===== config.mk =====
export PLATFORM = asap7
export DESIGN_NAME = pic24_icsp_target_flat
export DESIGN_NICKNAME = d
export VERILOG_FILES = /design/src/rtl/pic24_icsp_target_if.sv /design/src/rtl/pic24_icsp_target.sv /design/src/flat_wrapper.sv
export SDC_FILE = /design/constraint.sdc
export NUM_CORES = 1
export LEC_CHECK = 0
export BUFFER_PORTS_ARGS = -buffer_cell BUFx2_ASAP7_75t_R
export CAP_MARGIN = 20
export CORE_ASPECT_RATIO = 0.8
export CORE_MARGIN = 0.75
export CORE_UTILIZATION = 55
export CORNER = BC
export DETAILED_ROUTE_END_ITERATION = 10
export GPL_TIMING_DRIVEN = 0
export HOLD_SLACK_MARGIN = 12.0
export PLACE_DENSITY = 0.76
export SKIP_CTS_REPAIR_TIMING = 1
export SLEW_MARGIN = 40
export SYNTH_ARGS = -nofsm -noshare
export SYNTH_HDL_FRONTEND = slang
export SYNTH_SLANG_ARGS = --single-unit
export TNS_END_PERCENT = 50

===== constraint.sdc =====
# times in ps, capacitances in fF
create_clock -name clk -period 620 [get_ports clk]
set_input_delay 124 -clock clk [delete_from_list [all_inputs] [get_ports clk]]
set_output_delay 124 -clock clk [all_outputs]
set_load 0.5 [all_outputs]

===== src/rtl/pic24_icsp_target_if.sv =====
// ICSP pin bundle and target-side status/handshake signals for pic24_icsp_target.
// The master modport is the programmer/host side; the slave modport is the target.
interface pic24_icsp_target_if;
    logic        PGCx;
    logic        PGDx_in;
    logic        MCLRn;
    logic        PGDx_out;
    logic        PGDx_dir;
    logic        icsp_mode;
    logic [23:0] instr;
    logic        instr_valid;
    logic        regout_req;
    logic [15:0] regout_data;
    logic        bad_cmd;

    modport master (
        output PGCx, PGDx_in, MCLRn, regout_data,
        input  PGDx_out, PGDx_dir, icsp_mode, instr, instr_valid, regout_req, bad_cmd
    );

    modport slave (
        input  PGCx, PGDx_in, MCLRn, regout_data,
        output PGDx_out, PGDx_dir, icsp_mode, instr, instr_valid, regout_req, bad_cmd
    );
endinterface


===== src/rtl/pic24_icsp_target.sv =====
// PIC24 ICSP target: key-sequence entry, SIX instruction capture, REGOUT readback.
// Host pins are oversampled on clk through 2-flop synchronizers.
module pic24_icsp_target #(
    parameter logic [31:0] ICSP_KEY      = 32'h4D434851,
    parameter int unsigned PRE_CLKS      = 9,
    parameter int unsigned REG_IDLE_CLKS = 8
) (
    input  logic                      clk,
    input  logic                      rst,
    pic24_icsp_target_if.slave        bus
);
    typedef enum logic [3:0] {
        ST_OFF, ST_KEY, ST_KEY_OK, ST_PRE, ST_CMD,
        ST_SIX_DATA, ST_REG_IDLE, ST_REG_DATA, ST_SKIP
    } state_t;

    localparam logic [4:0] PRE_LAST  = 5'(PRE_CLKS - 1);
    localparam logic [4:0] IDLE_LAST = 5'(REG_IDLE_CLKS - 1);

    logic [1:0]  pgc_sync_r, pgd_sync_r, mclr_sync_r;
    logic        pgc_prev_r, mclr_prev_r;
    logic        pgc_rise_s, pgc_fall_s, mclr_rise_s, pgd_s, mclr_s, abort_s;

    state_t      state_r, state_nxt;
    logic [31:0] key_r, key_nxt;
    logic [4:0]  cnt_r, cnt_nxt;
    logic [23:0] shift_r, shift_nxt;
    logic [15:0] out_r, out_nxt;
    logic [23:0] instr_r, instr_nxt;
    logic        mode_r, mode_nxt, dir_r, dir_nxt, pgd_out_r, pgd_out_nxt;
    logic        valid_r, valid_nxt, req_r, req_nxt, bad_r, bad_nxt;

    // Synchronize host pins and keep one delayed copy for edge detection.
    always_ff @(posedge clk or posedge rst) begin
        if (rst) begin
            pgc_sync_r  <= 2'b00;
            pgd_sync_r  <= 2'b00;
            mclr_sync_r <= 2'b11;
            pgc_prev_r  <= 1'b0;
            mclr_prev_r <= 1'b1;
        end else begin
            pgc_sync_r  <= {pgc_sync_r[0], bus.PGCx};
            pgd_sync_r  <= {pgd_sync_r[0], bus.PGDx_in};
            mclr_sync_r <= {mclr_sync_r[0], bus.MCLRn};
            pgc_prev_r  <= pgc_sync_r[1];
            mclr_prev_r <= mclr_sync_r[1];
        end
    end

    assign pgd_s       = pgd_sync_r[1];
    assign mclr_s      = mclr_sync_r[1];
    assign pgc_rise_s  = pgc_sync_r[1] & ~pgc_prev_r;
    assign pgc_fall_s  = ~pgc_sync_r[1] & pgc_prev_r;
    assign mclr_rise_s = mclr_s & ~mclr_prev_r;
    // MCLRn low while in programming mode wins over any PGC edge in the same cycle.
    assign abort_s     = ~mclr_s & (state_r != ST_OFF) & (state_r != ST_KEY) & (state_r != ST_KEY_OK);

    // Next-state and next-output logic for the ICSP protocol FSM.
    always_comb begin
        state_nxt   = state_r;
        key_nxt     = key_r;
        cnt_nxt     = cnt_r;
        shift_nxt   = shift_r;
        out_nxt     = out_r;
        instr_nxt   = instr_r;
        mode_nxt    = mode_r;
        dir_nxt     = dir_r;
        pgd_out_nxt = pgd_out_r;
        valid_nxt   = 1'b0;
        req_nxt     = 1'b0;
        bad_nxt     = 1'b0;
        if (abort_s) begin
            state_nxt   = ST_KEY;
            key_nxt     = 32'h0000_0000;
            cnt_nxt     = 5'd0;
            shift_nxt   = 24'h00_0000;
            out_nxt     = 16'h0000;
            mode_nxt    = 1'b0;
            dir_nxt     = 1'b1;
            pgd_out_nxt = 1'b0;
        end else begin
            case (state_r)
                ST_OFF: begin
                    if (!mclr_s) begin
                        state_nxt = ST_KEY;
                        key_nxt   = 32'h0000_0000;
                    end else begin
                        state_nxt = ST_OFF;
                    end
                end
                ST_KEY: begin
                    if (key_r == ICSP_KEY) begin
                        state_nxt = ST_KEY_OK;
                    end else if (mclr_s) begin
                        state_nxt = ST_OFF;
                    end else if (pgc_rise_s) begin
                        key_nxt = {key_r[30:0], pgd_s};
                    end else begin
                        state_nxt = ST_KEY;
                    end
                end
                ST_KEY_OK: begin
                    if (mclr_rise_s) begin
                        state_nxt = ST_PRE;
                        mode_nxt  = 1'b1;
                        cnt_nxt   = 5'd0;
                    end else begin
                        state_nxt = ST_KEY_OK;
                    end
                end
                ST_PRE: begin
                    if (pgc_rise_s && (cnt_r == PRE_LAST)) begin
                        state_nxt = ST_SIX_DATA;
                        cnt_nxt   = 5'd0;
                    end else if (pgc_rise_s) begin
                        cnt_nxt = cnt_r + 5'd1;
                    end else begin
                        state_nxt = ST_PRE;
                    end
                end
                ST_CMD: begin
                    if (pgc_rise_s) begin
                        shift_nxt = {shift_r[22:0], pgd_s};
                        cnt_nxt   = cnt_r + 5'd1;
                        if (cnt_r == 5'd3) begin
                            cnt_nxt = 5'd0;
                            case (shift_nxt[3:0])
                                4'b0000: state_nxt = ST_SIX_DATA;
                                4'b0001: begin
                                    state_nxt = ST_REG_IDLE;
                                    req_nxt   = 1'b1;
                                end
                                default: begin
                                    state_nxt = ST_SKIP;
                                    bad_nxt   = 1'b1;
                                end
                            endcase
                        end else begin
                            state_nxt = ST_CMD;
                        end
                    end else begin
                        state_nxt = ST_CMD;
                    end
                end
                ST_SIX_DATA: begin
                    if (pgc_rise_s) begin
                        shift_nxt = {shift_r[22:0], pgd_s};
                        cnt_nxt   = cnt_r + 5'd1;
                        if (cnt_r == 5'd23) begin
                            state_nxt = ST_CMD;
                            cnt_nxt   = 5'd0;
                            instr_nxt = shift_nxt;
                            valid_nxt = 1'b1;
                        end else begin
                            state_nxt = ST_SIX_DATA;
                        end
                    end else begin
                        state_nxt = ST_SIX_DATA;
                    end
                end
                ST_REG_IDLE: begin
                    if (pgc_rise_s && (cnt_r == IDLE_LAST)) begin
                        state_nxt   = ST_REG_DATA;
                        cnt_nxt     = 5'd0;
                        out_nxt     = bus.regout_data;
                        dir_nxt     = 1'b0;
                        pgd_out_nxt = bus.regout_data[15];
                    end else if (pgc_rise_s) begin
                        cnt_nxt = cnt_r + 5'd1;
                    end else begin
                        state_nxt = ST_REG_IDLE;
                    end
                end
                ST_REG_DATA: begin
                    // Bit 15 went out on the last idle rise; rises 1..15 shift out the
                    // rest, rise 16 completes the word and the next fall releases PGD.
                    if (pgc_rise_s && (cnt_r < 5'd16)) begin
                        cnt_nxt = cnt_r + 5'd1;
                        if (cnt_r != 5'd15) begin
                            out_nxt     = {out_r[14:0], 1'b0};
                            pgd_out_nxt = out_r[14];
                        end else begin
                            pgd_out_nxt = pgd_out_r;
                        end
                    end else if (pgc_fall_s && (cnt_r == 5'd16)) begin
                        state_nxt   = ST_CMD;
                        cnt_nxt     = 5'd0;
                        dir_nxt     = 1'b1;
                        pgd_out_nxt = 1'b0;
                    end else begin
                        state_nxt = ST_REG_DATA;
                    end
                end
                ST_SKIP: begin
                    if (pgc_rise_s && (cnt_r == 5'd23)) begin
                        state_nxt = ST_CMD;
                        cnt_nxt   = 5'd0;
                    end else if (pgc_rise_s) begin
                        cnt_nxt = cnt_r + 5'd1;
                    end else begin
                        state_nxt = ST_SKIP;
                    end
                end
                default: begin
                    state_nxt   = ST_OFF;
                    mode_nxt    = 1'b0;
                    dir_nxt     = 1'b1;
                    pgd_out_nxt = 1'b0;
                end
            endcase
        end
    end

    // State, datapath and registered outputs.
    always_ff @(posedge clk or posedge rst) begin
        if (rst) begin
            state_r   <= ST_OFF;
            key_r     <= 32'h0000_0000;
            cnt_r     <= 5'd0;
            shift_r   <= 24'h00_0000;
            out_r     <= 16'h0000;
            instr_r   <= 24'h00_0000;
            mode_r    <= 1'b0;
            dir_r     <= 1'b1;
            pgd_out_r <= 1'b0;
            valid_r   <= 1'b0;
            req_r     <= 1'b0;
            bad_r     <= 1'b0;
        end else begin
            state_r   <= state_nxt;
            key_r     <= key_nxt;
            cnt_r     <= cnt_nxt;
            shift_r   <= shift_nxt;
            out_r     <= out_nxt;
            instr_r   <= instr_nxt;
            mode_r    <= mode_nxt;
            dir_r     <= dir_nxt;
            pgd_out_r <= pgd_out_nxt;
            valid_r   <= valid_nxt;
            req_r     <= req_nxt;
            bad_r     <= bad_nxt;
        end
    end

    assign bus.PGDx_out    = pgd_out_r & ~dir_r;
    assign bus.PGDx_dir    = dir_r;
    assign bus.icsp_mode   = mode_r;
    assign bus.instr       = instr_r;
    assign bus.instr_valid = valid_r;
    assign bus.regout_req  = req_r;
    assign bus.bad_cmd     = bad_r;
endmodule


===== src/flat_wrapper.sv =====
// flat-port wrapper written by rule: the top's interface ports become plain ports
module pic24_icsp_target_flat 
#(
    parameter logic [31:0] ICSP_KEY      = 32'h4D434851,
    parameter int unsigned PRE_CLKS      = 9,
    parameter int unsigned REG_IDLE_CLKS = 8
)
  (clk, rst, bus_PGCx, bus_PGDx_in, bus_MCLRn, bus_regout_data, bus_PGDx_out, bus_PGDx_dir, bus_icsp_mode, bus_instr, bus_instr_valid, bus_regout_req, bus_bad_cmd);
  pic24_icsp_target_if bus_i ();
  input  logic clk;
  input  logic rst;
  input wire logic [$bits(bus_i.PGCx)-1:0] bus_PGCx;
  input wire logic [$bits(bus_i.PGDx_in)-1:0] bus_PGDx_in;
  input wire logic [$bits(bus_i.MCLRn)-1:0] bus_MCLRn;
  input wire logic [$bits(bus_i.regout_data)-1:0] bus_regout_data;
  output wire logic [$bits(bus_i.PGDx_out)-1:0] bus_PGDx_out;
  output wire logic [$bits(bus_i.PGDx_dir)-1:0] bus_PGDx_dir;
  output wire logic [$bits(bus_i.icsp_mode)-1:0] bus_icsp_mode;
  output wire logic [$bits(bus_i.instr)-1:0] bus_instr;
  output wire logic [$bits(bus_i.instr_valid)-1:0] bus_instr_valid;
  output wire logic [$bits(bus_i.regout_req)-1:0] bus_regout_req;
  output wire logic [$bits(bus_i.bad_cmd)-1:0] bus_bad_cmd;
  assign bus_i.PGCx = bus_PGCx;
  assign bus_i.PGDx_in = bus_PGDx_in;
  assign bus_i.MCLRn = bus_MCLRn;
  assign bus_i.regout_data = bus_regout_data;
  assign bus_PGDx_out = bus_i.PGDx_out;
  assign bus_PGDx_dir = bus_i.PGDx_dir;
  assign bus_icsp_mode = bus_i.icsp_mode;
  assign bus_instr = bus_i.instr;
  assign bus_instr_valid = bus_i.instr_valid;
  assign bus_regout_req = bus_i.regout_req;
  assign bus_bad_cmd = bus_i.bad_cmd;
  pic24_icsp_target #(.ICSP_KEY(ICSP_KEY), .PRE_CLKS(PRE_CLKS), .REG_IDLE_CLKS(REG_IDLE_CLKS)) u_core (.clk(clk), .rst(rst), .bus(bus_i));
endmodule

# Word level (Yosys, flattened, before mapping)
# Cells that the tools add are included.
# Widths: inputs -> output; s select.
# word_totals
ff_bits	117
in_bits	21
# classes
n_addsub	1
magnitude_cmp	1
n_eq_ne	38
muxes	75
bitwise_logic	13
reduce_logical	26
# ops
operator	n
$mux 32	5
$mux 23	3
$pmux 32 s2	1
$mux 15	4
$mux 5	12
$mux 4	13
$pmux 4 s9	1
$pmux 5 s7	1
$eq 32x31->1 const B	1
$pmux 15 s2	1
$mux 1	29
$ne 3x1->1 const B	8
$eq 4x3->1 const B	4
$reduce_and 4->1	4
$reduce_and 5->1	3
$ne 4x4->1 const B	3
$eq 5x5->1 const B	2
$ne 5x4->1 const B	2
$eq 4x1->1 const B	2
$eq 4x2->1 const B	2
$logic_not 4->1	2
$ne 4x1->1 const B	2
$pmux 4 s2	1
$reduce_bool 8->1	1
24 further kinds	47

# Longest topological paths before layout
# Gate-level depths: netlist of the first run.
# logic_depth
depth_word	7
mapped_depth	10
depth_no_buf	7

# Worst setup path after synthesis of the first run
# No wires, ideal clock.
# synth_path
path_type	register to register
start	register u_core.state_r[0]
end	register u_core.instr_r[0] (netlist: u_core.bus.instr[0])
setup_time_ps	14.7
t_arrival_ps	209.4
required_ps	605.3
setup_slack_ps	395.9
path_stages_with_launch	10
path_buffers	4
path_cell_list	DFFASRHQNx1 BUFx3 NOR2x1 OA21x2 BUFx3 OR4x1 BUFx4f BUFx4f NAND2x1 OA21x2
# synth_between
elab_chain_cells	6
# synth_rtl
element	line	text
start, declared	pic24_icsp_target.sv:24	state_t state_r, state_nxt;
start signal, assigned	pic24_icsp_target.sv:230	state_r <= state_nxt;
$reduce_bool 4->1	pic24_icsp_target.sv:56	assign abort_s = ~mclr_s & (state_r != ST_OFF) & (state_r != ST_KEY) & (state_r != ST_KEY_OK);
$and 1x1->1 (3 in a row)	pic24_icsp_target.sv:56	
$not 1->1 (no source line)	n/a	
$reduce_and 4->1 (no source line) (*)	n/a	
end signal, assigned	pic24_icsp_target.sv:235	instr_r <= instr_nxt;
end, declared	pic24_icsp_target.sv:29	logic [23:0] instr_r, instr_nxt;
# Mark *: on every way between the ends. The rest lies on a longest branch, timed or not.
# A chain may end at the register's enable or synchronous reset.

# Worst setup path in the final report of the first run
# layout_path
start	register u_core.dir_r (netlist: u_core.bus.PGDx_dir)
end	output bus_PGDx_out
# layout_between
elab_chain_cells	2
# layout_rtl
element	line	text
start, declared	pic24_icsp_target.sv:30	logic mode_r, mode_nxt, dir_r, dir_nxt, pgd_out_r, pgd_out_nxt;
start signal, assigned	pic24_icsp_target.sv:237	dir_r <= dir_nxt;
$not 1->1	pic24_icsp_target.sv:245	assign bus.PGDx_out = pgd_out_r & ~dir_r;
$and 1x1->1	pic24_icsp_target.sv:245	
end, declared	flat_wrapper.sv:16	output wire logic [$bits(bus_i.PGDx_out)-1:0] bus_PGDx_out;
# No other way between the ends.

==> impl_metrics.json, run 1 <==
{
  "synth_top_cell_area_share": 0.508,
  "cts-root-buf": "BUFx4",
  "initial_core_util": 0.562,
  "grt_pass1_vias": 5452,
  "placedCellCount": 837,
  "pre_cts_slack_ps": 375,
  "die_y_um": 12.8,
  "cts_tree": "built",
  "dp_hpwl_mm": 1.17,
  "finalPower_uw": 572,
  "cap_violations": 0,
  "synth_cell_type_count": 36,
  "hold_viol": 0,
  "synth-compound-area-share": 0.241,
  "yosysWarnings": 1,
  "firstDrtPassIters": 4,
  "syn_to_final_growth_pct": 20.2,
  "synthXorXnorAreaFrac": 0.00184,
  "fin_cells": 869,
  "min_period_ps": 266,
  "die_w_um": 15.6,
  "synthesis.area_per_instance_um2": 0.149,
  "drc": 0,
  "rows": 41,
  "n_antenna_cell": 0,
  "gp_congestion": 0.575,
  "grt_pass1_wl_mm": 2.65,
  "rsz0062_at_grt": "no",
  "synth-simple-area-share": 0.160,
  "die_area_um2": 199,
  "fin_ws_ps": 354,
  "pin_count": 51,
  "grt_max_degree": 39,
  "cts_sinks": 117,
  "synth_seq_cells": 117,
  "syn_area_um2": 87.3,
  "fp.coreArea_um2": 155,
  "peakVddDrop_uv": 2660,
  "clk_latency_ps": 62,
  "slew-limit-headroom": 0.807,
  "nNetsFinal": 795,
  "synth_seq_area_share": 0.508,
  "clkTransAtPathRegs_ps": 10,
  "fin_setup_tns_ps": 0,
  "synth_top_cell_by_area": "DFFASRHQNx1",
  "postSynthCellCount": 586,
  "yosys.area_share.adder": 0,
  "async_flop_share": 1.00,
  "viasPerCell": 7.21,
  "finalMaxSlewViolations": 0,
  "routed_wl_mm": 1.61,
  "worst_slew_pin_slew_ps": 61.8,
  "finClkSkew_ps": 3.89,
  "cts_buffers": 17,
  "wl_per_cell_um": 1.85,
  "cp-start-kind": "register",
  "wl_m3_um": 765,
  "drive_gt1_frac": 0.280,
  "drt-m2-wl_um": 622,
  "power.leakage_uw": 0.0561,
  "setup_viol": 0,
  "route.m4.wl_um": 182,
  "critPathKind": "reg -> out",
  "post-route-period-util": 0.428,
  "synth_comb_area_leader": "compound AO/OA/AOI/OAI gates",
  "final_cell_mix": "DFFASRHQNx1 (117), TIEHIx1 (117), INVx1 (88)",
  "crit_arrival_ps": 142,
  "hold_path.class": "reg -> reg",
  "htree_levels": 4,
  "ys.flop_type": "DFFASRHQNx1",
  "critPathCaptureType": "primary output",
  "grt.total_usage": 0.102,
  "drtIter0Drc": 187,
  "gr-total-overflow": 0,
  "ant_nets": 0,
  "path_max_fanout": 3,
  "port_buffers": 50,
  "whs_ps": 30.0,
  "num_vias": 6264,
  "status": "complete, no violations",
  "clockBufferDepth": 2,
  "cp.required_ps": 496,
  "power_density_nw_per_um2": 5450,
  "synth_area_leaders": "DFFASRHQNx1 (51%), OA211x2 (5.2%), NAND2x1 (4.9%)",
  "max_freq_mhz": 3770
}
where the power goes:
group	switching (uW)	leakage, uW	internal [uW]	total, uW
clock	126	0.00508	224	350
sequential	2.68	0.0122	174	176
combinational	32.4	0.0388	13.6	46.0
per-stage QoR:
step,instance area (um2),util
global placement,98.4,0.633
CTS,105,0.675
floorplan,92.4,-
detailed placement,99.4,0.640
finish,105,0.675
global route,105,0.675
state kept, by name, indices dropped and copies added, names as in the netlist, 2 cells and up:
register / flops
u_core.pgd_sync_r: 2
u_core.shift_r: 23
u_core.cnt_r: 5
u_core.pgc_sync_r: 2
u_core.out_r: 15
u_core.bus.instr: 24
u_core.mclr_sync_r: 2
u_core.state_r: 4
u_core.key_r: 32
final cells by class:
type	count	area, um2
clock inverter	8	0.685
tie	117	5.12
tap	82	2.39
multi-input combinational	334	35.2
buffer	40	3.51
sequential	117	44.4
fill	790	50.5
clock buffer	24	4.83
timing repair buffer	53	4.61
inverter	94	4.26
cell families after synthesis:
group | Yosys count
AOI/OAI and AO/OA | 180
xor gates and xnor gates | 1
buffers and inverters | 134
DFF | 117
other | 1
and+or+nand+nor | 153
metal layers:
metal,share of wire,global-route usage
M5,0.024,0.0260
M7,0,0
M2,0.39,0.263
M6,0,0
M3,0.48,0.188
M4,0.11,0.0308
critical path: stages, from the launching register on:
cell and delay [ps]:
DFFASRHQNx1 48, AND2x2 21, BUFx2 13
path summary, 6_finish.rpt:
kind / start / to / slack (ps) / cells after the start
min reg2reg: u_core.pgd_sync_r[0]$_DFF_PP0_ / u_core.pgd_sync_r[1]$_DFF_PP0_ / 30 / 1
max: u_core.bus.PGDx_dir$_DFFE_PP1P_ / bus_PGDx_out / 354 / 2
max in group asynchronous: rst / u_core.mclr_sync_r[0]$_DFF_PP1_ / 453 / 4
min: u_core.pgd_sync_r[0]$_DFF_PP0_ / u_core.pgd_sync_r[1]$_DFF_PP0_ / 30 / 1
max reg2reg: u_core.state_r[0]$_DFFE_PP0P_ / u_core.bus.instr[3]$_DFFE_PP0P_ / 368 / 9
min in group asynchronous: rst / u_core.bus.instr[7]$_DFFE_PP0P_ / 66 / 2
Yosys cell counts, types with 3 or more instances:
cell         count
AND2x2          16
AND3x1          15
AND4x1          10
AND5x1           5
AO21x1          38
AO22x1           4
AO32x1           7
AOI211x1        14
AOI21x1          4
BUFx2           23
BUFx3            9
BUFx4f           4
BUFx6f           4
DFFASRHQNx1    117
INVx1           89
INVx2            3
NAND2x1         49
NOR2x1           7
OA211x2         39
OA21x2          28
OAI21x1         25
OAI22x1         17
OR3x1           41
OR4x1            6
Power figures use the tool's default switching activity.
==> run 2, diff against run 1 <==
- clock period: 620 -> 255 ps (I/O delays scaled with it)
==> impl_metrics.json, run 2 (same netlist as run 1, synthesis figures left out) <==
{
  "cts_tree": "built",
  "setup_viol": 0,
  "worst_slew_pin_slew_ps": 70.0,
  "rsz0062_at_grt": "no",
  "htree_levels": 4,
  "cts_buffers": 17,
  "reg2reg_slack_ps": 9,
  "drive_gt1_frac": 0.290,
  "p_comb_frac": 0.081,
  "finalMaxSlewViolations": 0,
  "grt.total_usage": 0.104,
  "syn_to_final_growth_pct": 21.2,
  "gr-total-overflow": 0,
  "pin_count": 51,
  "gp_congestion": 0.585,
  "placedCellCount": 836,
  "ant_nets": 0,
  "drtIter0Drc": 192,
  "finClkSkew_ps": 3.69,
  "hold_viol": 0,
  "initial_core_util": 0.562,
  "dp_hpwl_mm": 1.18,
  "multi_input_area_um2": 35.2,
  "clk_latency_ps": 62,
  "clockBufferDepth": 2,
  "post-route-period-util": 0.965,
  "wl_m3_um": 799,
  "fp.coreArea_um2": 155,
  "max_freq_mhz": 4060,
  "route.m4.wl_um": 177,
  "cp-start-kind": "register",
  "cts-root-buf": "BUFx4",
  "port_buffers": 50,
  "routed_wl_mm": 1.63,
  "nFillCells": 806,
  "viasPerCell": 7.02,
  "peakVddDrop_uv": 5220,
  "seqCellArea_um2": 44.4,
  "cts_sinks": 117,
  "cap_violations": 0,
  "critPathCaptureType": "register",
  "grt_pass1_wl_mm": 2.70,
  "rows": 41,
  "pre_cts_slack_ps": 8.95,
  "hold_path.class": "in -> reg",
  "drc": 0,
  "switching_share": 0.264,
  "largest_reg_flops": 32,
  "pwr-share-clk": 0.617,
  "firstDrtPassIters": 5,
  "wl_per_cell_um": 1.85,
  "top_register": "u_core.key_r",
  "die_area_um2": 199,
  "n_antenna_cell": 0,
  "whs_ps": 20.5,
  "num_vias": 6186,
  "path_max_fanout": 10,
  "internal-power_uw": 1050,
  "clkTransAtPathRegs_ps": 10,
  "slew-limit-headroom": 0.781,
  "seqPwrFrac": 0.302,
  "status": "complete, no violations",
  "critPathKind": "reg -> reg",
  "die_w_um": 15.6,
  "grt_max_degree": 49,
  "drt-m2-wl_um": 621,
  "fin_cells": 881,
  "grt_pass1_vias": 5565,
  "min_period_ps": 246,
  "fin_setup_tns_ps": 0,
  "die_y_um": 12.8,
  "power_density_nw_per_um2": 13400,
  "nNetsFinal": 808,
  "p_switching_uw": 375,
  "cp.required_ps": 301,
  "fin_ws_ps": 8.95,
  "power.leakage_uw": 0.0566,
  "final_cell_mix": "DFFASRHQNx1 (117), TIEHIx1 (117), INVx1 (88)",
  "crit_arrival_ps": 292
}
## run 2: final cells by class
class                   count  area share
plain buffers              40      0.0335
well taps                  82      0.0226
clock buffers              27      0.0505
clock inverters             4     0.00317
inverters                  94      0.0404
multi-input cells         334       0.332
flip-flops and latches    117       0.419
tie cells                 117      0.0483
repair buffers             66      0.0503
## run 2: per-layer routing
layer  vias up  track usage  share of wire
M6           0            0              0
M4          54       0.0343           0.11
M7           -            0              0
M1        2302            -              -
M3         401        0.194           0.49
M2        3429        0.265           0.38
M5           0       0.0231          0.020
## run 2: power groups by stage
stage	logic (uW)	registers, uW	clock network (uW)
2_1_floorplan	85.9	438	0
3_5_place_dp	108	438	0
5_1_grt	122	429	904
3_3_place_gp	103	439	0
6_report	116	429	877
4_1_cts	108	429	882
## run 2: worst paths after layout
path	depth (start not counted)	to	start
worst max-delay path	9	u_core.bus.instr[3]$_DFFE_PP0P_	u_core.state_r[2]$_DFFE_PP0P_
worst min-delay path	4	u_core.out_r[6]$_DFFE_PP0P_	bus_regout_data[6]
worst max register to register	9	u_core.bus.instr[3]$_DFFE_PP0P_	u_core.state_r[2]$_DFFE_PP0P_
worst min register to register	1	u_core.mclr_sync_r[1]$_DFF_PP1_	u_core.mclr_sync_r[0]$_DFF_PP1_
max in group asynchronous	6	u_core.mclr_sync_r[1]$_DFF_PP1_	rst
min in group asynchronous	4	u_core.bus.instr[9]$_DFFE_PP0P_	rst
## run 2: critical path: stages (launching register included)
cell	delay (ps)
DFFASRHQNx1	43
BUFx3	23
NAND2x1	17
OA21x2	20
BUFx3	19
OR4x1	30
BUFx4f	21
BUFx4f	23
NAND2x1	11
OA21x2	17
## run 2: through the flow
step | total power [uW] | utilization | area, um2
CTS | 1420 | 0.674 | 105
detailed placement | 546 | 0.638 | 99.1
global route | 1460 | 0.681 | 106
floorplan | 524 | - | 92.4
global placement | 542 | 0.633 | 98.4
finish | 1420 | 0.681 | 106
==> run 3, diff against run 2 <==
- CORE_UTILIZATION: 55 -> 40
- PLACE_DENSITY: 0.76 -> unset
- RECOVER_POWER: unset -> 25
==> impl_metrics.json, run 3 (same netlist as run 1, synthesis figures left out) <==
{
  "die_area_um2": 265,
  "drc": 0,
  "cts_tree": "built",
  "slew-limit-headroom": 0.473,
  "initial_core_util": 0.409,
  "gr-total-overflow": 0,
  "fp.coreArea_um2": 213,
  "holdPathStages": 4,
  "drive_gt1_frac": 0.290,
  "fin_ws_ps": 8.50,
  "largest_reg_flops": 32,
  "pre_cts_slack_ps": 9.29,
  "nFillCells": 1106,
  "n_antenna_cell": 0,
  "r2r-end": "u_core.bus.instr[4]$_DFFE_PP0P_",
  "critPathKind": "reg -> reg",
  "status": "complete, no violations",
  "cts-root-buf": "BUFx4",
  "min_period_ps": 247,
  "worst_slew_pin_slew_ps": 169,
  "pin_count": 51,
  "final_cell_mix": "DFFASRHQNx1 (117), TIEHIx1 (117), INVx1 (89)",
  "num_vias": 6246,
  "reg2reg_slack_ps": 8,
  "nNetsFinal": 808,
  "firstDrtPassIters": 4,
  "cts_sinks": 117,
  "grt_max_degree": 47,
  "rows": 48,
  "syn_to_final_growth_pct": 20.7,
  "ant_nets": 0,
  "critPathCaptureType": "register",
  "min_from": "bus_regout_data[12]",
  "grt_pass1_wl_mm": 2.79,
  "finish.utilization": 0.494,
  "worstHoldEndpoint": "u_core.out_r[12]$_DFFE_PP0P_",
  "post-route-period-util": 0.967,
  "setup.worst_path.start": "u_core.state_r[0]$_DFFE_PP0P_",
  "grt.total_usage": 0.0820,
  "die_y_um": 14.7,
  "path_max_fanout": 10,
  "fin_setup_tns_ps": 0,
  "cp.required_ps": 301,
  "hold_viol": 0,
  "cp-start-kind": "register",
  "drtIter0Drc": 122,
  "clockBufferDepth": 2,
  "r2r_cells": 9,
  "die_w_um": 18.0,
  "wl_per_cell_um": 1.90,
  "max_freq_mhz": 4060,
  "crit_arrival_ps": 292,
  "hold_path.class": "in -> reg",
  "viasPerCell": 6.97,
  "r2r-start": "u_core.state_r[0]$_DFFE_PP0P_",
  "cts_buffers": 17,
  "clk_latency_ps": 63,
  "setup_viol": 0,
  "dp_hpwl_mm": 1.22,
  "gp_congestion": 0.581,
  "rsz0062_at_grt": "no",
  "finalMaxSlewViolations": 0,
  "power_density_nw_per_um2": 12800,
  "top_register": "u_core.key_r",
  "clkTransAtPathRegs_ps": 12,
  "grt_pass1_vias": 5605,
  "finClkSkew_ps": 4.65,
  "power.leakage_uw": 0.0555,
  "peakVddDrop_uv": 5720,
  "htree_levels": 4,
  "port_buffers": 50,
  "routed_wl_mm": 1.71,
  "whs_ps": 19.4,
  "cap_violations": 0
}
[run 3: report_power, final]
part	leakage, uW	switching (uW)	internal, uW
registers	0.0122	5.96	422
clock network	0.00466	333	470
logic	0.0386	79.6	32.5
[run 3: worst max path at each step]
stage | to | slack, ps | cells past startpoint
global placement | u_core.mclr_sync_r[0]$_DFF_PP1_ | -17 | 2
floorplan | u_core.bus.instr[0]$_DFFE_PP0P_ | 31 | 9
detailed placement | u_core.bus.instr[4]$_DFFE_PP0P_ | 9 | 9
global route | u_core.bus.instr[4]$_DFFE_PP0P_ | 4 | 9
CTS | u_core.bus.instr[4]$_DFFE_PP0P_ | 6 | 9
finish | u_core.bus.instr[4]$_DFFE_PP0P_ | 8 | 9
[run 3: through the flow]
step | power, uW | instances | cell area, um2
final | 1340 | 896 | 105
after floorplan | 524 | 702 | 92.4
after detailed placement | 547 | 850 | 99.5
after CTS | 1350 | 882 | 105
after global placement | 543 | 848 | 98.9
after global routing | 1390 | 896 | 105
[run 3: layout make-up]
type,count,area (um2),area share
Multi-Input combinational cell,334,35.2,0.334
Sequential cell,117,44.4,0.421
Inverter,94,4.23,0.0401
Clock buffer,20,4.01,0.0380
Timing Repair Buffer,66,4.83,0.0458
Clock inverter,12,1.31,0.0124
Tie cell,117,5.12,0.0486
Buffer,40,3.57,0.0339
Tap cell,96,2.80,0.0266
[run 3: critical path, cell delays in order (launching register included)]
cell and delay (ps):
DFFASRHQNx1 42, BUFx3 23, NOR2x1 16, OA21x2 20, BUFx3 19, OR4x1 32
BUFx4f 22, BUFx4f 23, NAND2x1 11, OA21x2 17
[run 3: per-layer routing]
| layer | share of wire | global-route usage | wire length, um | vias up |
|---|---|---|---|---|
| M2 | 0.42 | 0.212 | 724 | 3515 |
| M1 | - | - | - | 2303 |
| M5 | 0.028 | 0.0267 | 47 | 0 |
| M3 | 0.46 | 0.147 | 781 | 370 |
| M6 | 0 | 0 | 0 | 0 |
| M7 | 0 | 0 | 0 | - |
| M4 | 0.089 | 0.0202 | 151 | 58 |
